<file path="src/rtl/ramp_adc_pkg.sv">
// rtl/ramp_adc_pkg.sv - shared types and constants for the ramp ADC sequencer
package ramp_adc_pkg;

   localparam int CODE_W = 8;
   localparam logic [CODE_W-1:0] CODE_MAX = '1;

   typedef logic [CODE_W-1:0] code_t;

   typedef enum logic [1:0] {
      IDLE,
      SETTLE,
      RAMP,
      DONE
   } state_t;

endpackage

</file>
<file path="src/rtl/ramp_adc_ctrl_pwm_gen.sv">
// rtl/ramp_adc_ctrl_pwm_gen.sv - free-running PWM with duty shadowed at period start
module pwm_gen #(
   parameter int WIDTH = 8
) (
   input  logic             clk,
   input  logic             reset,
   input  logic [WIDTH-1:0] duty,
   output logic             pwm
);

   localparam logic [WIDTH-1:0] MAX = '1;

   logic [WIDTH-1:0] pwm_cnt;
   logic [WIDTH-1:0] pwm_duty;

   always_ff @(posedge clk or negedge reset) begin
      if (!reset) begin
         pwm_cnt  <= '0;
         pwm_duty <= '0;
         pwm      <= 1'b0;
      end else begin
         pwm_cnt <= pwm_cnt + 1'b1;
         // Duty only changes on the wrap, so no period is ever cut short.
         if (pwm_cnt == MAX) begin
            pwm_duty <= duty;
         end
         pwm <= (pwm_cnt < pwm_duty);
      end
   end

endmodule

</file>
<file path="src/rtl/ramp_adc_ctrl_sync_ff.sv">
// rtl/ramp_adc_ctrl_sync_ff.sv - multi-stage synchroniser for an asynchronous level input
module sync_ff #(
   parameter int DEPTH = 2
) (
   input  logic clk,
   input  logic reset,
   input  logic d,
   output logic q
);

   logic [DEPTH-1:0] stages;

   always_ff @(posedge clk or negedge reset) begin
      if (!reset) begin
         stages <= '0;
      end else begin
         stages <= {stages[DEPTH-2:0], d};
      end
   end

   assign q = stages[DEPTH-1];

endmodule

</file>
<file path="src/rtl/ramp_adc_ctrl.sv">
// rtl/ramp_adc_ctrl.sv - start/settle/ramp/done sequencer for the ramp DAC with PWM of the result
module ramp_adc_ctrl
   import ramp_adc_pkg::*;
#(
   parameter int WIDTH         = CODE_W,
   parameter int SETTLE_CYCLES = 4,
   parameter int SYNC_STAGES   = 2
) (
   input  logic             clk,
   input  logic             reset,
   input  logic             start,
   input  logic             cont,
   input  logic             cmp,
   output logic [WIDTH-1:0] dac_code,
   output logic             busy,
   output logic [WIDTH-1:0] result,
   output logic             result_valid,
   output logic             ovf,
   output logic             pwm
);

   localparam logic [WIDTH-1:0] MAX         = '1;
   localparam logic [7:0]       SETTLE_LOAD = 8'(SETTLE_CYCLES - 1);
   localparam logic [1:0]       SYNC_LAG    = 2'(SYNC_STAGES);

   state_t           state;
   logic [7:0]       settle_cnt;
   logic [1:0]       lag_cnt;
   logic [WIDTH-1:0] ref_code;
   logic             cmp_s;

   sync_ff #(
      .DEPTH(SYNC_STAGES)
   ) u_cmp_sync (
      .clk  (clk),
      .reset(reset),
      .d    (cmp),
      .q    (cmp_s)
   );

   always_ff @(posedge clk or negedge reset) begin
      if (!reset) begin
         state        <= IDLE;
         dac_code     <= '0;
         result       <= '0;
         ref_code     <= '0;
         settle_cnt   <= '0;
         lag_cnt      <= '0;
         busy         <= 1'b0;
         result_valid <= 1'b0;
         ovf          <= 1'b0;
      end else begin
         result_valid <= 1'b0;
         case (state)
            IDLE: begin
               dac_code <= '0;
               if (start) begin
                  state      <= SETTLE;
                  settle_cnt <= SETTLE_LOAD;
                  busy       <= 1'b1;
               end
            end
            SETTLE: begin
               dac_code <= '0;
               if (settle_cnt == 8'd0) begin
                  state    <= RAMP;
                  ref_code <= '0;
                  lag_cnt  <= '0;
               end else begin
                  settle_cnt <= settle_cnt - 1'b1;
               end
            end
            RAMP: begin
               if (dac_code != MAX) begin
                  dac_code <= dac_code + 1'b1;
               end
               // ref_code trails dac_code by the synchroniser depth so it names
               // the code that produced the cmp_s seen this cycle.
               if (lag_cnt == SYNC_LAG) begin
                  if (ref_code != MAX) begin
                     ref_code <= ref_code + 1'b1;
                  end
               end else begin
                  lag_cnt <= lag_cnt + 1'b1;
               end
               if (cmp_s) begin
                  result       <= ref_code;
                  ovf          <= 1'b0;
                  result_valid <= 1'b1;
                  dac_code     <= '0;
                  state        <= DONE;
               end else if (ref_code == MAX) begin
                  result       <= MAX;
                  ovf          <= 1'b1;
                  result_valid <= 1'b1;
                  dac_code     <= '0;
                  state        <= DONE;
               end
            end
            DONE: begin
               dac_code <= '0;
               if (cont) begin
                  state      <= SETTLE;
                  settle_cnt <= SETTLE_LOAD;
               end else begin
                  state <= IDLE;
                  busy  <= 1'b0;
               end
            end
            default: begin
               state <= IDLE;
            end
         endcase
      end
   end

   pwm_gen #(
      .WIDTH(WIDTH)
   ) u_pwm (
      .clk  (clk),
      .reset(reset),
      .duty (result),
      .pwm  (pwm)
   );

endmodule

</file>
<file path="config.mk">
export PLATFORM = ihp-sg13g2
export DESIGN_NAME = ramp_adc_ctrl
export DESIGN_NICKNAME = d
export VERILOG_FILES = /design/src/rtl/ramp_adc_pkg.sv /design/src/rtl/ramp_adc_ctrl_pwm_gen.sv /design/src/rtl/ramp_adc_ctrl_sync_ff.sv /design/src/rtl/ramp_adc_ctrl.sv
export SDC_FILE = /design/constraint.sdc
export NUM_CORES = 1
export LEC_CHECK = 0
export ABC_AREA = 0
export BUFFER_PORTS_ARGS = -buffer_cell sg13g2_buf_2
export CAP_MARGIN = 10
export CORE_MARGIN = 20
export CORE_UTILIZATION = 50
export CTS_BUF_LIST = sg13g2_buf_8
export DETAILED_ROUTE_END_ITERATION = 8
export GPL_TIMING_DRIVEN = 0
export PLACE_DENSITY = 0.67
export SLEW_MARGIN = 20
export SYNTH_ARGS = -nofsm -noshare
export SYNTH_HDL_FRONTEND = slang
export SYNTH_HIERARCHICAL = 1
export SYNTH_SLANG_ARGS = --single-unit
export TNS_END_PERCENT = 5
</file>
<file path="constraint.sdc">
create_clock -name clk -period 1.32 [get_ports clk]
set_clock_uncertainty 0.15 [all_clocks]
set_input_delay 0.264 -clock clk [delete_from_list [all_inputs] [get_ports clk]]
set_output_delay 0.264 -clock clk [all_outputs]
set_load 0.02 [all_outputs]
</file>
<file path="ihp-sg13g2_excerpts/config.mk">
# From ihp-sg13g2/config.mk (excerpt)
# A value set with ?= is a default, which the design's own settings replace.
export DONT_USE_CELLS += \
sg13g2_lgcp_1 \
sg13g2_sighold \
sg13g2_slgcp_1 \
sg13g2_dfrbp_2
export CORE_MARGIN ?= 17.5
export PLACE_DENSITY ?= 0.65
export MIN_ROUTING_LAYER    ?= Metal2
export MAX_ROUTING_LAYER    ?= Metal5
</file>
<file path="ihp-sg13g2_excerpts/tech.lef">
# From ihp-sg13g2/lef/sg13g2_tech.lef (excerpt)
LAYER Metal1
  TYPE ROUTING ;
  DIRECTION HORIZONTAL ;
  PITCH 0.42 ;
  WIDTH 0.16 ;
END Metal1
LAYER Metal2
  TYPE ROUTING ;
  DIRECTION VERTICAL ;
  PITCH 0.48 ;
  WIDTH 0.20 ;
END Metal2
LAYER Metal3
  TYPE ROUTING ;
  DIRECTION HORIZONTAL ;
  PITCH 0.42 ;
  WIDTH 0.20 ;
END Metal3
LAYER Metal4
  TYPE ROUTING ;
  DIRECTION VERTICAL ;
  PITCH 0.48 ;
  WIDTH 0.20 ;
END Metal4
LAYER Metal5
  TYPE ROUTING ;
  DIRECTION HORIZONTAL ;
  PITCH 0.42 ;
  WIDTH 0.20 ;
END Metal5
# From ihp-sg13g2/lef/sg13g2_stdcell.lef (excerpt)
SITE CoreSite
  CLASS CORE ;
  SIZE 0.48 BY 3.78 ;
END CoreSite
</file>
<file path="ihp-sg13g2_excerpts/setRC.tcl">
# From ihp-sg13g2/setRC.tcl (excerpt)
# Resistance in kohm and capacitance in pF, per um of wire. Final timing uses extracted values instead.
set_layer_rc -layer Metal2 -resistance 2.53519E-03 -capacitance 1.69121E-04
set_layer_rc -layer Metal3 -resistance 1.54329E-03 -capacitance 1.82832E-04
set_layer_rc -layer Metal4 -resistance 6.31424E-04 -capacitance 1.66454E-04
set_layer_rc -layer Metal5 -resistance 6.84051E-04 -capacitance 8.57431E-05
set_wire_rc -signal -resistance 2.07259E-03 -capacitance 1.73072E-04
set_wire_rc -clock -resistance 2.48603E-03 -capacitance 1.44812E-04
</file>
<file path="ihp-sg13g2_excerpts/cells.lib">
/* Excerpt of the cell library that the flow read, with its values unchanged. It holds, for a
   selection of cell families, the type with the most total area after synthesis of the first run.
   Some cells of the worst setup path after synthesis of the first run are included. Some of that
   path's arcs have their delay table, with only the index points near the path's slews and loads.
   Where several tables fit an arc's edges, the slowest sets its delay; tables that set no delay on
   this path are left out. Other cells, attributes and tables are omitted. */
/* ihp-sg13g2/lib/sg13g2_stdcell_typ_1p20V_25C.lib */
library (sg13g2_stdcell_typ_1p20V_25C) {
  delay_model : table_lookup;
  capacitive_load_unit (1,pf);
  leakage_power_unit : "1pW";
  time_unit : "1ns";
  voltage_unit : "1V";
  nom_temperature : 25;
  nom_voltage : 1.2;
  operating_conditions (sg13g2_stdcell_typ_1p20V_25C) {
    process : 1;
    temperature : 25;
    voltage : 1.2;
  }
  lu_table_template (TIMING_DELAY_7x7ds1) {
    variable_1 : input_net_transition;
    variable_2 : total_output_net_capacitance;
  }
  cell (sg13g2_a21oi_1) {
    area : 9.072;
    cell_leakage_power : 114.477;
    pin (Y) {
      direction : "output";
      function : "!((A1*A2)+B1)";
    }
    pin (A1) {
      direction : "input";
      capacitance : 0.00301392;
      rise_capacitance : 0.00298592;
      fall_capacitance : 0.00304192;
    }
    pin (A2) {
      direction : "input";
      capacitance : 0.00304949;
      rise_capacitance : 0.00309582;
      fall_capacitance : 0.00300316;
    }
    pin (B1) {
      direction : "input";
      capacitance : 0.00287829;
      rise_capacitance : 0.0029488;
      fall_capacitance : 0.00280779;
    }
  }
  cell (sg13g2_and3_2) {
    area : 12.7008;
    pin (X) {
      direction : "output";
      function : "(A*B*C)";
      timing () {
        related_pin : "C";
        timing_sense : positive_unate;
        timing_type : combinational;
        cell_rise (TIMING_DELAY_7x7ds1) {
          index_1 ("0.0186, 0.0966");
          index_2 ("0.001, 0.0468, 0.078");
          values ( \
            "0.125011, 0.213921, 0.259106", \
            "0.155033, 0.24422, 0.289768" \
          );
        }
      }
    }
    pin (A) {
      direction : "input";
      capacitance : 0.00255446;
      rise_capacitance : 0.00255073;
      fall_capacitance : 0.00255819;
    }
    pin (B) {
      direction : "input";
      capacitance : 0.00252396;
      rise_capacitance : 0.00257083;
      fall_capacitance : 0.00247709;
    }
    pin (C) {
      direction : "input";
      capacitance : 0.00252784;
      rise_capacitance : 0.00258596;
      fall_capacitance : 0.00246972;
    }
  }
  cell (sg13g2_buf_4) {
    area : 14.5152;
    pin (X) {
      direction : "output";
      function : "A";
      timing () {
        related_pin : "A";
        timing_sense : positive_unate;
        timing_type : combinational;
        cell_fall (TIMING_DELAY_7x7ds1) {
          index_1 ("0.0186, 0.0966");
          index_2 ("0.001, 0.0936");
          values ( \
            "0.0624446, 0.126646", \
            "0.0998451, 0.165055" \
          );
        }
      }
    }
    pin (A) {
      direction : "input";
      capacitance : 0.00370215;
      rise_capacitance : 0.0038592;
      fall_capacitance : 0.00354511;
    }
  }
  cell (sg13g2_dfrbpq_1) {
    area : 48.9888;
    cell_leakage_power : 510.516;
    pin (Q) {
      direction : "output";
      function : "IQ";
      timing () {
        related_pin : "CLK";
        timing_sense : non_unate;
        timing_type : rising_edge;
        cell_rise (TIMING_DELAY_7x7ds1) {
          index_1 ("0.0186, 0.0966");
          index_2 ("0.001, 0.0234, 0.039");
          values ( \
            "0.156312, 0.221556, 0.264872", \
            "0.193883, 0.259702, 0.303134" \
          );
        }
      }
    }
    pin (CLK) {
      direction : "input";
      capacitance : 0.00276968;
      rise_capacitance : 0.00296935;
      fall_capacitance : 0.00253673;
    }
    pin (D) {
      direction : "input";
      capacitance : 0.00141962;
      rise_capacitance : 0.00140953;
      fall_capacitance : 0.00142972;
    }
    pin (RESET_B) {
      direction : "input";
      capacitance : 0.00508666;
      rise_capacitance : 0.00509659;
      fall_capacitance : 0.00507838;
    }
    ff (IQ,IQN) {
      clear : "RESET_B'";
      clocked_on : "CLK";
      next_state : "D";
    }
  }
  cell (sg13g2_mux2_1) {
    area : 18.144;
    pin (X) {
      direction : "output";
      function : "(!S*A0)+(S*A1)";
      timing () {
        related_pin : "S";
        timing_sense : negative_unate;
        timing_type : combinational;
        when : "(A0 * !A1)";
        cell_rise (TIMING_DELAY_7x7ds1) {
          index_1 ("0.0186, 0.0966");
          index_2 ("0.001, 0.0234");
          values ( \
            "0.115562, 0.184804", \
            "0.148863, 0.218209" \
          );
        }
      }
    }
    pin (A0) {
      direction : "input";
      capacitance : 0.00278055;
      rise_capacitance : 0.00282301;
      fall_capacitance : 0.00273808;
    }
    pin (A1) {
      direction : "input";
      capacitance : 0.00288461;
      rise_capacitance : 0.0029269;
      fall_capacitance : 0.00284232;
    }
    pin (S) {
      direction : "input";
      capacitance : 0.00505031;
      rise_capacitance : 0.00509659;
      fall_capacitance : 0.00500403;
    }
  }
  cell (sg13g2_nand3_1) {
    area : 9.072;
    pin (Y) {
      direction : "output";
      function : "!(A*B*C)";
      timing () {
        related_pin : "C";
        timing_sense : negative_unate;
        timing_type : combinational;
        cell_fall (TIMING_DELAY_7x7ds1) {
          index_1 ("0.0186, 0.0966");
          index_2 ("0.001, 0.0234");
          values ( \
            "0.0571511, 0.192513", \
            "0.0828929, 0.223763" \
          );
        }
      }
    }
    pin (A) {
      direction : "input";
      capacitance : 0.00287977;
      rise_capacitance : 0.00291574;
      fall_capacitance : 0.0028438;
    }
    pin (B) {
      direction : "input";
      capacitance : 0.00300949;
      rise_capacitance : 0.00311491;
      fall_capacitance : 0.00290407;
    }
    pin (C) {
      direction : "input";
      capacitance : 0.00297917;
      rise_capacitance : 0.00310025;
      fall_capacitance : 0.00285809;
    }
  }
  cell (sg13g2_nor2_2) {
    area : 10.8864;
    pin (Y) {
      direction : "output";
      function : "!(A+B)";
      timing () {
        related_pin : "B";
        timing_sense : negative_unate;
        timing_type : combinational;
        cell_rise (TIMING_DELAY_7x7ds1) {
          index_1 ("0.0966, 0.174");
          index_2 ("0.001, 0.0234, 0.039");
          values ( \
            "0.0515849, 0.133242, 0.179925", \
            "0.062146, 0.161613, 0.212425" \
          );
        }
      }
    }
    pin (A) {
      direction : "input";
      capacitance : 0.00580332;
      rise_capacitance : 0.0057576;
      fall_capacitance : 0.00584904;
    }
    pin (B) {
      direction : "input";
      capacitance : 0.00560432;
      rise_capacitance : 0.00575112;
      fall_capacitance : 0.00545751;
    }
  }
  cell (sg13g2_o21ai_1) {
    area : 9.072;
    cell_leakage_power : 126.64;
    pin (Y) {
      direction : "output";
      function : "!((A1+A2)*B1)";
    }
    pin (A1) {
      direction : "input";
      capacitance : 0.00337155;
      rise_capacitance : 0.00346418;
      fall_capacitance : 0.00327892;
    }
    pin (A2) {
      direction : "input";
      capacitance : 0.0033406;
      rise_capacitance : 0.00352754;
      fall_capacitance : 0.00315366;
    }
    pin (B1) {
      direction : "input";
      capacitance : 0.00320963;
      rise_capacitance : 0.00329962;
      fall_capacitance : 0.00311964;
    }
  }
}
</file>
* The excerpt's cells in the synthesized netlist of the first run
** Cells by type
- dfrbpq_1 :: number 58, area of all instances 2841.4 µm²
- o21ai_1 :: number 26, area of all instances 235.9 µm²
- a21oi_1 :: number 23, area of all instances 208.7 µm²
- mux2_1 :: number 11, area of all instances 199.6 µm²
- nand3_1 :: number 14, area of all instances 127.0 µm²
- buf_4 :: number 1, area of all instances 14.5 µm²
- and3_2 :: number 1, area of all instances 12.7 µm²
- nor2_2 :: number 1, area of all instances 10.9 µm²
- types not in the excerpt (23) :: number 148, area of all instances 1309.6 µm²
- all cells :: number 283, area of all instances 4960.2 µm²

* Worst setup path after synthesis of the first run, arc by arc
No wires, ideal clock.
** Start of the path
- Path type :: reg-to-reg
- Launch clock arrival :: 0.0000 ns
** Arc by arc
- dfrbpq_1 :: arc CLK->Q, edge in and out rise->rise, input slew 0.0000 ns, fanout 4, load capacitance 0.0143 pF, cell delay 0.1861 ns, output arrival 0.1861 ns
- nand3_1 :: arc C->Y, edge in and out rise->fall, input slew 0.0683 ns, fanout 2, load capacitance 0.0105 pF, cell delay 0.1326 ns, output arrival 0.3187 ns
- nor2_2 :: arc B->Y, edge in and out fall->rise, input slew 0.1156 ns, fanout 3, load capacitance 0.0109 pF, cell delay 0.0922 ns, output arrival 0.4109 ns
- and3_2 :: arc C->X, edge in and out rise->rise, input slew 0.0779 ns, fanout 3, load capacitance 0.0114 pF, cell delay 0.1681 ns, output arrival 0.5790 ns
- nand3_1 :: arc C->Y, edge in and out rise->fall, input slew 0.0507 ns, fanout 1, load capacitance 0.0036 pF, cell delay 0.0834 ns, output arrival 0.6624 ns
- buf_4 :: arc A->X, edge in and out fall->fall, input slew 0.0646 ns, fanout 8, load capacitance 0.0400 pF, cell delay 0.1118 ns, output arrival 0.7742 ns
- mux2_1 :: arc S->X, edge in and out fall->rise, input slew 0.0459 ns, fanout 1, load capacitance 0.0014 pF, cell delay 0.1285 ns, output arrival 0.9027 ns
** At the end point
- Arrival :: 0.9027 ns
- Data required time :: 1.0520 ns
- Setup slack :: 0.1493 ns

==> results by group, run 1 <==
Critical path
  • CP max FO: 8
  • CP Data Required Time: around 1.3 ns
  • Critical path type: reg -> reg
  • Crit path DAT: 1.20 ns
  • CP Capture Type: register
  • Crit start category: register

Detailed routing
  • DRT Wirelength: around 8100 microns
  • DR iter-0 viols: between 100 and 150
  • # DRC: 0
  • Vias/cell: ~6
  • Metal4 wire length: around 94 microns
  • Antenna viol nets, final: 0
  • Pre-Repair DR Iteration Count: 4
  • Wire per inst: 22.5 microns
  • Routed length on Metal2: ~4600 microns
  • Metal3 Wirelength: roughly 3400 microns
  • Via count: 2165

Die
  • DIE WIDTH: approximately 140 microns
  • Tapcell Cnt: 0
  • Initial Util: around 53%
  • Die footprint: around 0.02 sq mm
  • Io pins: 25
  • Chip Height: about 140 microns
  • Core ar.: 0.00939 sq mm
  • Row cnt: 25

Timing
  • Slew Limit Fails: 0
  • Min Tclk post-route: 1.25 ns
  • Max-fanout violation count: 1
  • Sum Neg Setup Slack: 0 ns
  • Final period util: between 90% and 100%
  • Worst-Margin Slew: between 0.4 and 0.5 ns
  • Hold WS: ~0.042 ns
  • Maximum clock rate: 799 MHz
  • RSZ-0062 raised after global routing: yes
  • Final setup fails: 0
  • Slew headroom: around 83%
  • Fin. Hold Viols: 0

Flow run
  • Number of max-cap violations: 0

Yosys
  • Mapped Nets: 288
  • Synthesized cell area: approximately 0.0050 sq mm
  • Ys Warns: 5
  • Cells after Synth: approximately 280
  • Synth Area per Inst: approximately 18 sq um
  • Seq/Total Area, Yosys: between 50% and 60%
  • Synth Flop Type: dfrbpq_1
  • Synth unique cells: 31
  • Seq cells post-synth: 58

Clocking
  • CTS buffer count: 17
  • Reg clk slew, reported paths: roughly 0.03 ns
  • Clock Latency Late Sink: ~0.22 ns
  • CTS tree: done
  • CTS H-tree depth: 4
  • Clock sink total: a little under 60
  • CTS Buffer Depth: 2
  • Clock root buffer: buf_8

GRT
  • Vias in the first global route: 2120
  • All-Layer GR Usage: between 5 and 6%
  • First-pass GRT wire length: between 10000 and 15000 microns
  • Largest net degree at the start of global routing: 17
  • Antenna violations before repair: 0
  • Grt total ovfl: 0

Power
  • VDD IR-drop max: 6.43 mV
  • PD cells: about 910 mW/mm^2
  • Pleak: 0.251 uW

Worst hold path
  • Min-Delay Path Class: reg -> reg

Cells and area
  • Final net count: between 300 and 400
  • Commonest non-fill, non-tap cell in the layout: dfrbpq_1
  • Syn-to-layout area delta: 19.6%
  • Most frequent cells in the layout: 48 x dfrbpq_1, 37 x inv_1, 31 x buf_2
  • # fillers: ~490
  • Share of layout cells above drive strength 1: 20.6%
  • Ant diodes: 0

Place
  • Port Buffers: 24
  • Hpwl dp: between 5000 and 6000 microns
  • RD Place Congestion: around 0.48

Status
  • Status: finished, violations left
  • Failing checks: fanout limit
-- cell usage after synthesis, drive strengths merged (4+ instances only) --
| cell | number | share of area (%) |
|---|---|---|
| a21oi | 23 | 4.2 |
| a22oi | 10 | 2.2 |
| and2 | 6 | 1.1 |
| and3 | 4 | 1.0 |
| buf | 5 | 0.99 |
| dfrbpq | 58 | 57 |
| inv | 31 | 3.4 |
| mux2 | 11 | 4.0 |
| nand2 | 22 | 3.2 |
| nand2b | 7 | 1.4 |
| nand3 | 14 | 2.6 |
| nand4 | 5 | 1.1 |
| nor2 | 25 | 3.7 |
| nor2b | 8 | 1.5 |
| nor3 | 8 | 1.9 |
| o21ai | 26 | 4.8 |
| xnor2 | 4 | 1.2 |
| xor2 | 4 | 1.2 |
-- area by class of cell --
type / count / area, sq um / share of cell area, %
repair buffers: 53 / 492 / 8.29
clock buffers: 17 / 401 / 6.76
plain buffers: 5 / 74.4 / 1.25
inverters: 31 / 169 / 2.84
multi-input cells: 189 / 1910 / 32.1
clock inverters: 6 / 32.7 / 0.550
flip-flops and latches: 58 / 2860 / 48.2
-- flip-flops by register name, indices dropped and copies added (netlist names) --
name and cells:
busy 1, dac_code 8, lag_cnt 2, ovf 1
ref_code 8, result 8, result_valid 1, settle_cnt 8
state 2, u_cmp_sync/stages 2, u_pwm/pwm 1, u_pwm/pwm_cnt 8
u_pwm/pwm_duty 8
-- critical path, cell delays in order, from the launching register on --
cell and delay, ns:
dfrbpq_1 0.22, nor3_2 0.17, buf_8 0.12, nand4_1 0.11, buf_2 0.11, o21ai_1 0.06
buf_2 0.13, a22oi_1 0.06
-- metal layers --
layer	vias up	global-route usage (%)	part of all wire, %
Metal1	1164	-	-
Metal2	976	15.6	57
Metal3	25	9.01	42
Metal4	0	0	1.2
Metal5	-	0	0
-- path summary, 6_finish.rpt --
| path | start | to | slack [ns] | depth (start not counted) |
|---|---|---|---|---|
| hold reg to reg | u_cmp_sync/stages[0]$_DFF_PN0_ | u_cmp_sync/stages[1]$_DFF_PN0_ | 0.04 | 0 |
| max in group asynchronous | reset | state[1]$_DFFE_PN0P_ | 0.35 | 4 |
| min in group asynchronous | reset | u_pwm/pwm_duty[7]$_DFFE_PN0P_ | 0.35 | 3 |
| setup reg to reg | settle_cnt[0]$_DFFE_PN0P_ | ref_code[3]$_DFFE_PN0P_ | 0.07 | 7 |
| setup / recovery | settle_cnt[0]$_DFFE_PN0P_ | ref_code[3]$_DFFE_PN0P_ | 0.07 | 7 |
| hold / removal | u_cmp_sync/stages[0]$_DFF_PN0_ | u_cmp_sync/stages[1]$_DFF_PN0_ | 0.04 | 0 |
-- repair_timing --
item,CTS,global route
setup buffers,4,8
hold buffers,1,0
pin swaps,0,4
hold endpoints to repair,1,0
gates resized for setup,9,18
setup endpoints to repair,28,31
-- where the power goes --
part | internal [uW] | total (uW) | switching, uW
sequential | 2770 | 2930 | 162
combinational | 448 | 1010 | 560
clock | 947 | 1450 | 500
-- cells by family (layout without fill, tap and decap cells) --
group	after synthesis	after routing	synth area share, %
muxes	11	11	4.02
AOI/OAI and AO/OA	63	63	12.3
and+or+nand+nor	107	107	19.7
buffers and inverters	36	112	4.39
DFF	58	58	57.3
xor gates and xnor gates	8	8	2.34
-- through the flow --
| stage | cell area [sq um] | setup slack [ns] | utilization, % | instances | power [uW] |
|---|---|---|---|---|---|
| 2_1_floorplan | 4960 | 0.149 | - | 283 | 3500 |
| 3_3_place_gp | 5180 | -0.0937 | 55.1 | 307 | 3760 |
| 3_5_place_dp | 5290 | -0.229 | 56.4 | 323 | 3810 |
| 4_1_cts | 5800 | 0.0101 | 61.7 | 351 | 5320 |
| 5_1_grt | 5930 | -0.0137 | 63.2 | 359 | 5610 |
| 6_report | 5930 | 0.0688 | 63.2 | 359 | 5380 |
(Power assumes the default switching activity.)
==> run 2, diff against run 1 <==
--- a/config.mk
+++ b/config.mk
@@ -6,7 +6,7 @@
 export NUM_CORES = 1
 export LEC_CHECK = 0
 export ABC_AREA = 0
-export BUFFER_PORTS_ARGS = -buffer_cell sg13g2_buf_2
+export BUFFER_PORTS_ARGS = -buffer_cell sg13g2_buf_1
 export CAP_MARGIN = 10
 export CORE_MARGIN = 20
 export CORE_UTILIZATION = 50
==> results by group, run 2 (synthesis gave the netlist of run 1 again) <==
Power
  • Pleak: ~0.26 uW
  • VDD IR-drop max: roughly 4.9 mV
  • PD cells: approximately 920 mW/mm^2

Status
  • Failing checks: fanout limit
  • Status: finished, violations left

Die
  • Die footprint: just under 0.02 sq mm
  • Initial Util: 52.8%
  • DIE WIDTH: around 140 microns
  • Row cnt: 25
  • Io pins: 25
  • Core ar.: between 0.009 and 0.01 sq mm
  • Tapcell Cnt: 0
  • Chip Height: about 140 microns

GRT
  • Grt total ovfl: 0
  • Antenna violations before repair: 0
  • All-Layer GR Usage: 6.04%
  • First-pass GRT wire length: between 10000 and 15000 microns
  • Largest net degree at the start of global routing: 17
  • Vias in the first global route: about 2200

Worst hold path
  • Hold depth: 0
  • Min-Delay Path Class: reg -> reg

Detailed routing
  • DR iter-0 viols: around 130
  • # DRC: 0
  • Wire per inst: ~22 microns
  • Antenna viol nets, final: 0
  • Pre-Repair DR Iteration Count: 4
  • Via count: about 2100
  • Vias/cell: just over 6
  • DRT Wirelength: roughly 7900 microns

Clocking
  • Reg clk slew, reported paths: approximately 0.03 ns
  • CTS Buffer Depth: 2
  • Clock root buffer: buf_8
  • Clock Latency Late Sink: 0.22 ns
  • CTS buffer count: 17
  • CTS tree: done
  • CTS H-tree depth: 4
  • Clock sink total: 58

Cells and area
  • Final net count: between 300 and 400
  • Ant diodes: 0
  • Syn-to-layout area delta: 16.8%
  • Commonest non-fill, non-tap cell in the layout: dfrbpq_1
  • Most frequent cells in the layout: 54 x dfrbpq_1, 37 x inv_1, 35 x buf_1
  • # fillers: 479
  • Share of layout cells above drive strength 1: 12.8%

Critical path
  • Crit start category: register
  • CP max stage delay: 0.23 ns
  • Crit path DAT: around 1.2 ns
  • Critical path type: reg -> reg
  • Crit-path cells: and3_2, and3_2, o21ai_1, buf_2, buf_2, mux2_1
  • CP max FO: 8
  • CP Capture Type: register
  • Worst Reg-to-Reg Cells: 6
  • CP Data Required Time: about 1.3 ns
  • Slowest cell on crit path: dfrbpq_1

Place
  • RD Place Congestion: roughly 0.48
  • DP Worst Slack: -0.216 ns
  • Hpwl dp: approximately 5700 microns
  • Port Buffers: 24

Timing
  • Slew Limit Fails: 0
  • Final setup fails: 0
  • Slew headroom: a little over four fifths
  • Max-fanout violation count: 1
  • Sum Neg Setup Slack: 0 ns
  • Worst-Margin Slew: between 0.3 and 0.4 ns
  • RSZ-0062 raised after global routing: yes
  • Min Tclk post-route: roughly 1.3 ns
  • Fin. Hold Viols: 0
  • Maximum clock rate: slightly below 800 MHz
  • PnR worst setup slack: ~0.041 ns
  • Final period util: a little over nine tenths

Flow run
  • Number of max-cap violations: 0
==> run 2: what timing repair did <==
action                                  4_1_cts  5_1_grt
hold buffers                                  1        0
endpoints found under the setup margin       25       33
setup buffers                                 4        0
endpoints found under the hold margin         1        0
pin swaps                                     0        4
gates resized for setup                       7       13
==> run 2: worst paths after layout <==
path	to	startpoint	slack (ns)
worst max-delay path	result[7]$_DFFE_PN0P_	ref_code[2]$_DFFE_PN0P_	0.04
worst max register to register	result[7]$_DFFE_PN0P_	ref_code[2]$_DFFE_PN0P_	0.04
worst min register to register	u_cmp_sync/stages[1]$_DFF_PN0_	u_cmp_sync/stages[0]$_DFF_PN0_	0.04
min in group asynchronous	u_pwm/pwm_cnt[7]$_DFF_PN0_	reset	0.34
max in group asynchronous	busy$_DFFE_PN0P_	reset	0.32
worst min-delay path	u_cmp_sync/stages[1]$_DFF_PN0_	u_cmp_sync/stages[0]$_DFF_PN0_	0.04
==> run 2: power breakdown <==
part / total (uW) / internal, uW / switching (uW)
Clock: 1460 / 947 / 511
Combinational: 929 / 395 / 534
Sequential: 2930 / 2760 / 163
Total: 5310 / 4110 / 1210
==> run 2: area by class of cell <==
class                      instances  area, sq um  area share [%]
timing repair buffer              45          386            6.67
buffer                             5         50.8           0.877
multi-input combinational        189         1910            32.9
clock inverter                     6         32.7           0.564
clock buffer                      17          401            6.92
inverter                          31          169            2.91
sequential                        58         2850            49.2
==> run 2: critical path: cells and delay by family, from the launching register on <==
kind                   cells  cell delay (ns)
AND/OR/NAND/NOR            2             0.37
flip-flops                 1             0.23
buffers and inverters      2             0.21
multiplexers               1             0.14
AO/OA/AOI/OAI              1             0.07
==> run 2: metal layers <==
metal / vias up / routed length, microns / GRT usage (%)
Metal1: 1149 / - / -
Metal2: 952 / 4270 / 15.5
Metal3: 30 / 3330 / 9.43
Metal4: 0 / 244 / 0
Metal5: - / 0 / 0
==> run 2: stage by stage <==
step	power (uW)	instance area (sq um)	hold WS, ns	util (%)	instances
after floorplan	3500	4960	0.0336	-	283
after global placement	3740	5130	0.0352	54.7	307
after detailed placement	3780	5250	0.0374	55.9	323
after CTS	5290	5740	0.0448	61.2	351
after global routing	5580	5790	0.0480	61.7	351
final	5310	5790	0.0433	61.7	351
==> run 3, diff against run 2 <==
--- a/config.mk
+++ b/config.mk
@@ -12,8 +12,9 @@
 export CORE_UTILIZATION = 50
 export CTS_BUF_LIST = sg13g2_buf_8
 export DETAILED_ROUTE_END_ITERATION = 8
-export GPL_TIMING_DRIVEN = 0
+export GPL_TIMING_DRIVEN = 1
 export PLACE_DENSITY = 0.67
+export SETUP_SLACK_MARGIN = 0.3
 export SLEW_MARGIN = 20
 export SYNTH_ARGS = -nofsm -noshare
 export SYNTH_HDL_FRONTEND = slang
==> results by group, run 3 (synthesis gave the netlist of run 1 again) <==
Status
  • Status: finished, violations left
  • Failing checks: fanout limit

Timing
  • Max-fanout violation count: 1
  • Slew Limit Fails: 0
  • Final setup fails: 0
  • Slew headroom: 90.2%
  • Final period util: around nine tenths
  • Hold WS: about 0.044 ns
  • Fin. Hold Viols: 0
  • Worst-Margin Slew: roughly 0.25 ns
  • Min Tclk post-route: ~1.2 ns
  • Sum Neg Setup Slack: 0 ns
  • RSZ-0062 raised after global routing: yes
  • Maximum clock rate: around 840 MHz

Power
  • PD cells: ~880 mW/mm^2
  • Pleak: approximately 0.24 uW
  • VDD IR-drop max: 8.80 mV

Critical path
  • CP Capture Type: register
  • Reg2reg end: ref_code[6]$_DFFE_PN0P_
  • Critical path type: reg -> reg
  • Crit path DAT: 1.14 ns
  • CP max stage delay: approximately 0.2 ns
  • Slowest cell on crit path: dfrbpq_2
  • Crit-path cells: and4_1, nand3_1, buf_2, a221oi_1, nand3b_1
  • Crit start category: register
  • CP max FO: 5
  • CP Data Required Time: approximately 1.3 ns
  • Worst reg2reg startpoint: ref_code[3]$_DFFE_PN0P_
  • Reg-to-reg slack, setup: ~0.13 ns
  • Worst Reg-to-Reg Cells: 5

Die
  • Io pins: 25
  • Tapcell Cnt: 0
  • Row cnt: 25
  • Chip Height: 140 microns
  • Core ar.: roughly 0.0094 sq mm
  • Die footprint: between 0.015 and 0.02 sq mm
  • DIE WIDTH: around 140 microns
  • Initial Util: between 50% and 60%

Place
  • Hpwl dp: approximately 6000 microns
  • RD Place Congestion: between 0.4 and 0.5
  • Placed Instances: 342
  • Port Buffers: 24

Clocking
  • Clock root buffer: buf_8
  • Clock Latency Late Sink: approximately 0.22 ns
  • CTS H-tree depth: 4
  • CTS Buffer Depth: 2
  • CTS buffer count: 17
  • CTS tree: done
  • Clock sink total: a little under 60
  • Reg clk slew, reported paths: approximately 0.03 ns

GRT
  • Vias in the first global route: 2208
  • Grt total ovfl: 0
  • First-pass GRT wire length: 12800 microns
  • All-Layer GR Usage: roughly 6%
  • Antenna violations before repair: 0
  • Largest net degree at the start of global routing: 17

Cells and area
  • Final net count: 386
  • Share of layout cells above drive strength 1: around an eighth
  • Commonest non-fill, non-tap cell in the layout: buf_1
  • Layout Cells excl Fill: just under 400
  • Most frequent cells in the layout: 67 x buf_1, 52 x dfrbpq_1, 46 x inv_1
  • Syn-to-layout area delta: 23.2%
  • # fillers: around 470
  • Ant diodes: 0

Detailed routing
  • Pre-Repair DR Iteration Count: 4
  • DRT Wirelength: roughly 8000 microns
  • Via count: 2232
  • Vias/cell: roughly 5.7
  • DR iter-0 viols: 99
  • Wire per inst: around 20 microns
  • # DRC: 0
  • Antenna viol nets, final: 0

Worst hold path
  • Worst hold path endpoint: u_cmp_sync/stages[1]$_DFF_PN0_
  • Hold depth: 0
  • Min-Delay Path Class: reg -> reg
  • Hold_sp: u_cmp_sync/stages[0]$_DFF_PN0_

Flow run
  • Number of max-cap violations: 0
[run 3: metrics by stage]
stage | utilization [%] | total power, uW | setup slack, ns | area [sq um]
after floorplan | - | 3500 | 0.181 | 4970
after global placement | 57.9 | 3810 | 0.0727 | 5440
after detailed placement | 57.9 | 3840 | 0.0504 | 5440
after CTS | 64.6 | 5400 | 0.179 | 6070
after global routing | 65.1 | 5600 | 0.102 | 6110
final | 65.1 | 5370 | 0.130 | 6110
[run 3: worst max-delay path by stage]
stage | startpoint | to | slack, ns
final | ref_code[3]$_DFFE_PN0P_ | ref_code[6]$_DFFE_PN0P_ | 0.13
after global routing | ref_code[3]$_DFFE_PN0P_ | ref_code[6]$_DFFE_PN0P_ | 0.10
after CTS | u_pwm/pwm_cnt[0]$_DFF_PN0_ | u_pwm/pwm_duty[5]$_DFFE_PN0P_ | 0.18
after detailed placement | u_pwm/pwm_cnt[2]$_DFF_PN0_ | u_pwm/pwm_duty[1]$_DFFE_PN0P_ | 0.05
after global placement | u_pwm/pwm_cnt[2]$_DFF_PN0_ | u_pwm/pwm_duty[2]$_DFFE_PN0P_ | 0.07
after floorplan | u_pwm/pwm_cnt[2]$_DFF_PN0_ | u_pwm/pwm_duty[3]$_DFFE_PN0P_ | 0.18
[run 3: metal layers]
metal   vias to the layer above  GRT usage [%]  wire (microns)
Metal5                        -              0              56
Metal1                     1231              -               -
Metal2                      950           14.6            4410
Metal3                       43           9.35            3360
Metal4                        8              0             208
[run 3: final cells by class]
| class | count | area (sq um) | area share, % |
|---|---|---|---|
| Timing Repair Buffer | 84 | 693 | 11.3 |
| Multi-Input combinational cell | 189 | 1920 | 31.3 |
| Clock inverter | 15 | 81.6 | 1.34 |
| Inverter | 31 | 169 | 2.76 |
| Sequential cell | 58 | 2850 | 46.7 |
| Clock buffer | 17 | 401 | 6.56 |
[run 3: what timing repair did]
item | in CTS | in global routing
pin swaps | 6 | 6
endpoints found under the hold margin | 1 | 0
hold buffers | 1 | 0
resized for setup | 15 | 2
setup buffers | 13 | 6
endpoints found under the setup margin | 49 | 56
[run 3: where the power goes]
group / switching (uW) / internal [uW]
clock: 542 / 968
combinational: 552 / 383
sequential: 156 / 2770
total: 1250 / 4120
[run 3: worst max-delay path, delay by kind of cell, from the launching register on]
kind	cells	cell delay [ns]
AND/OR/NAND/NOR	3	0.46
flip-flops	1	0.20
AO/OA/AOI/OAI	1	0.13
buffers and inverters	1	0.13
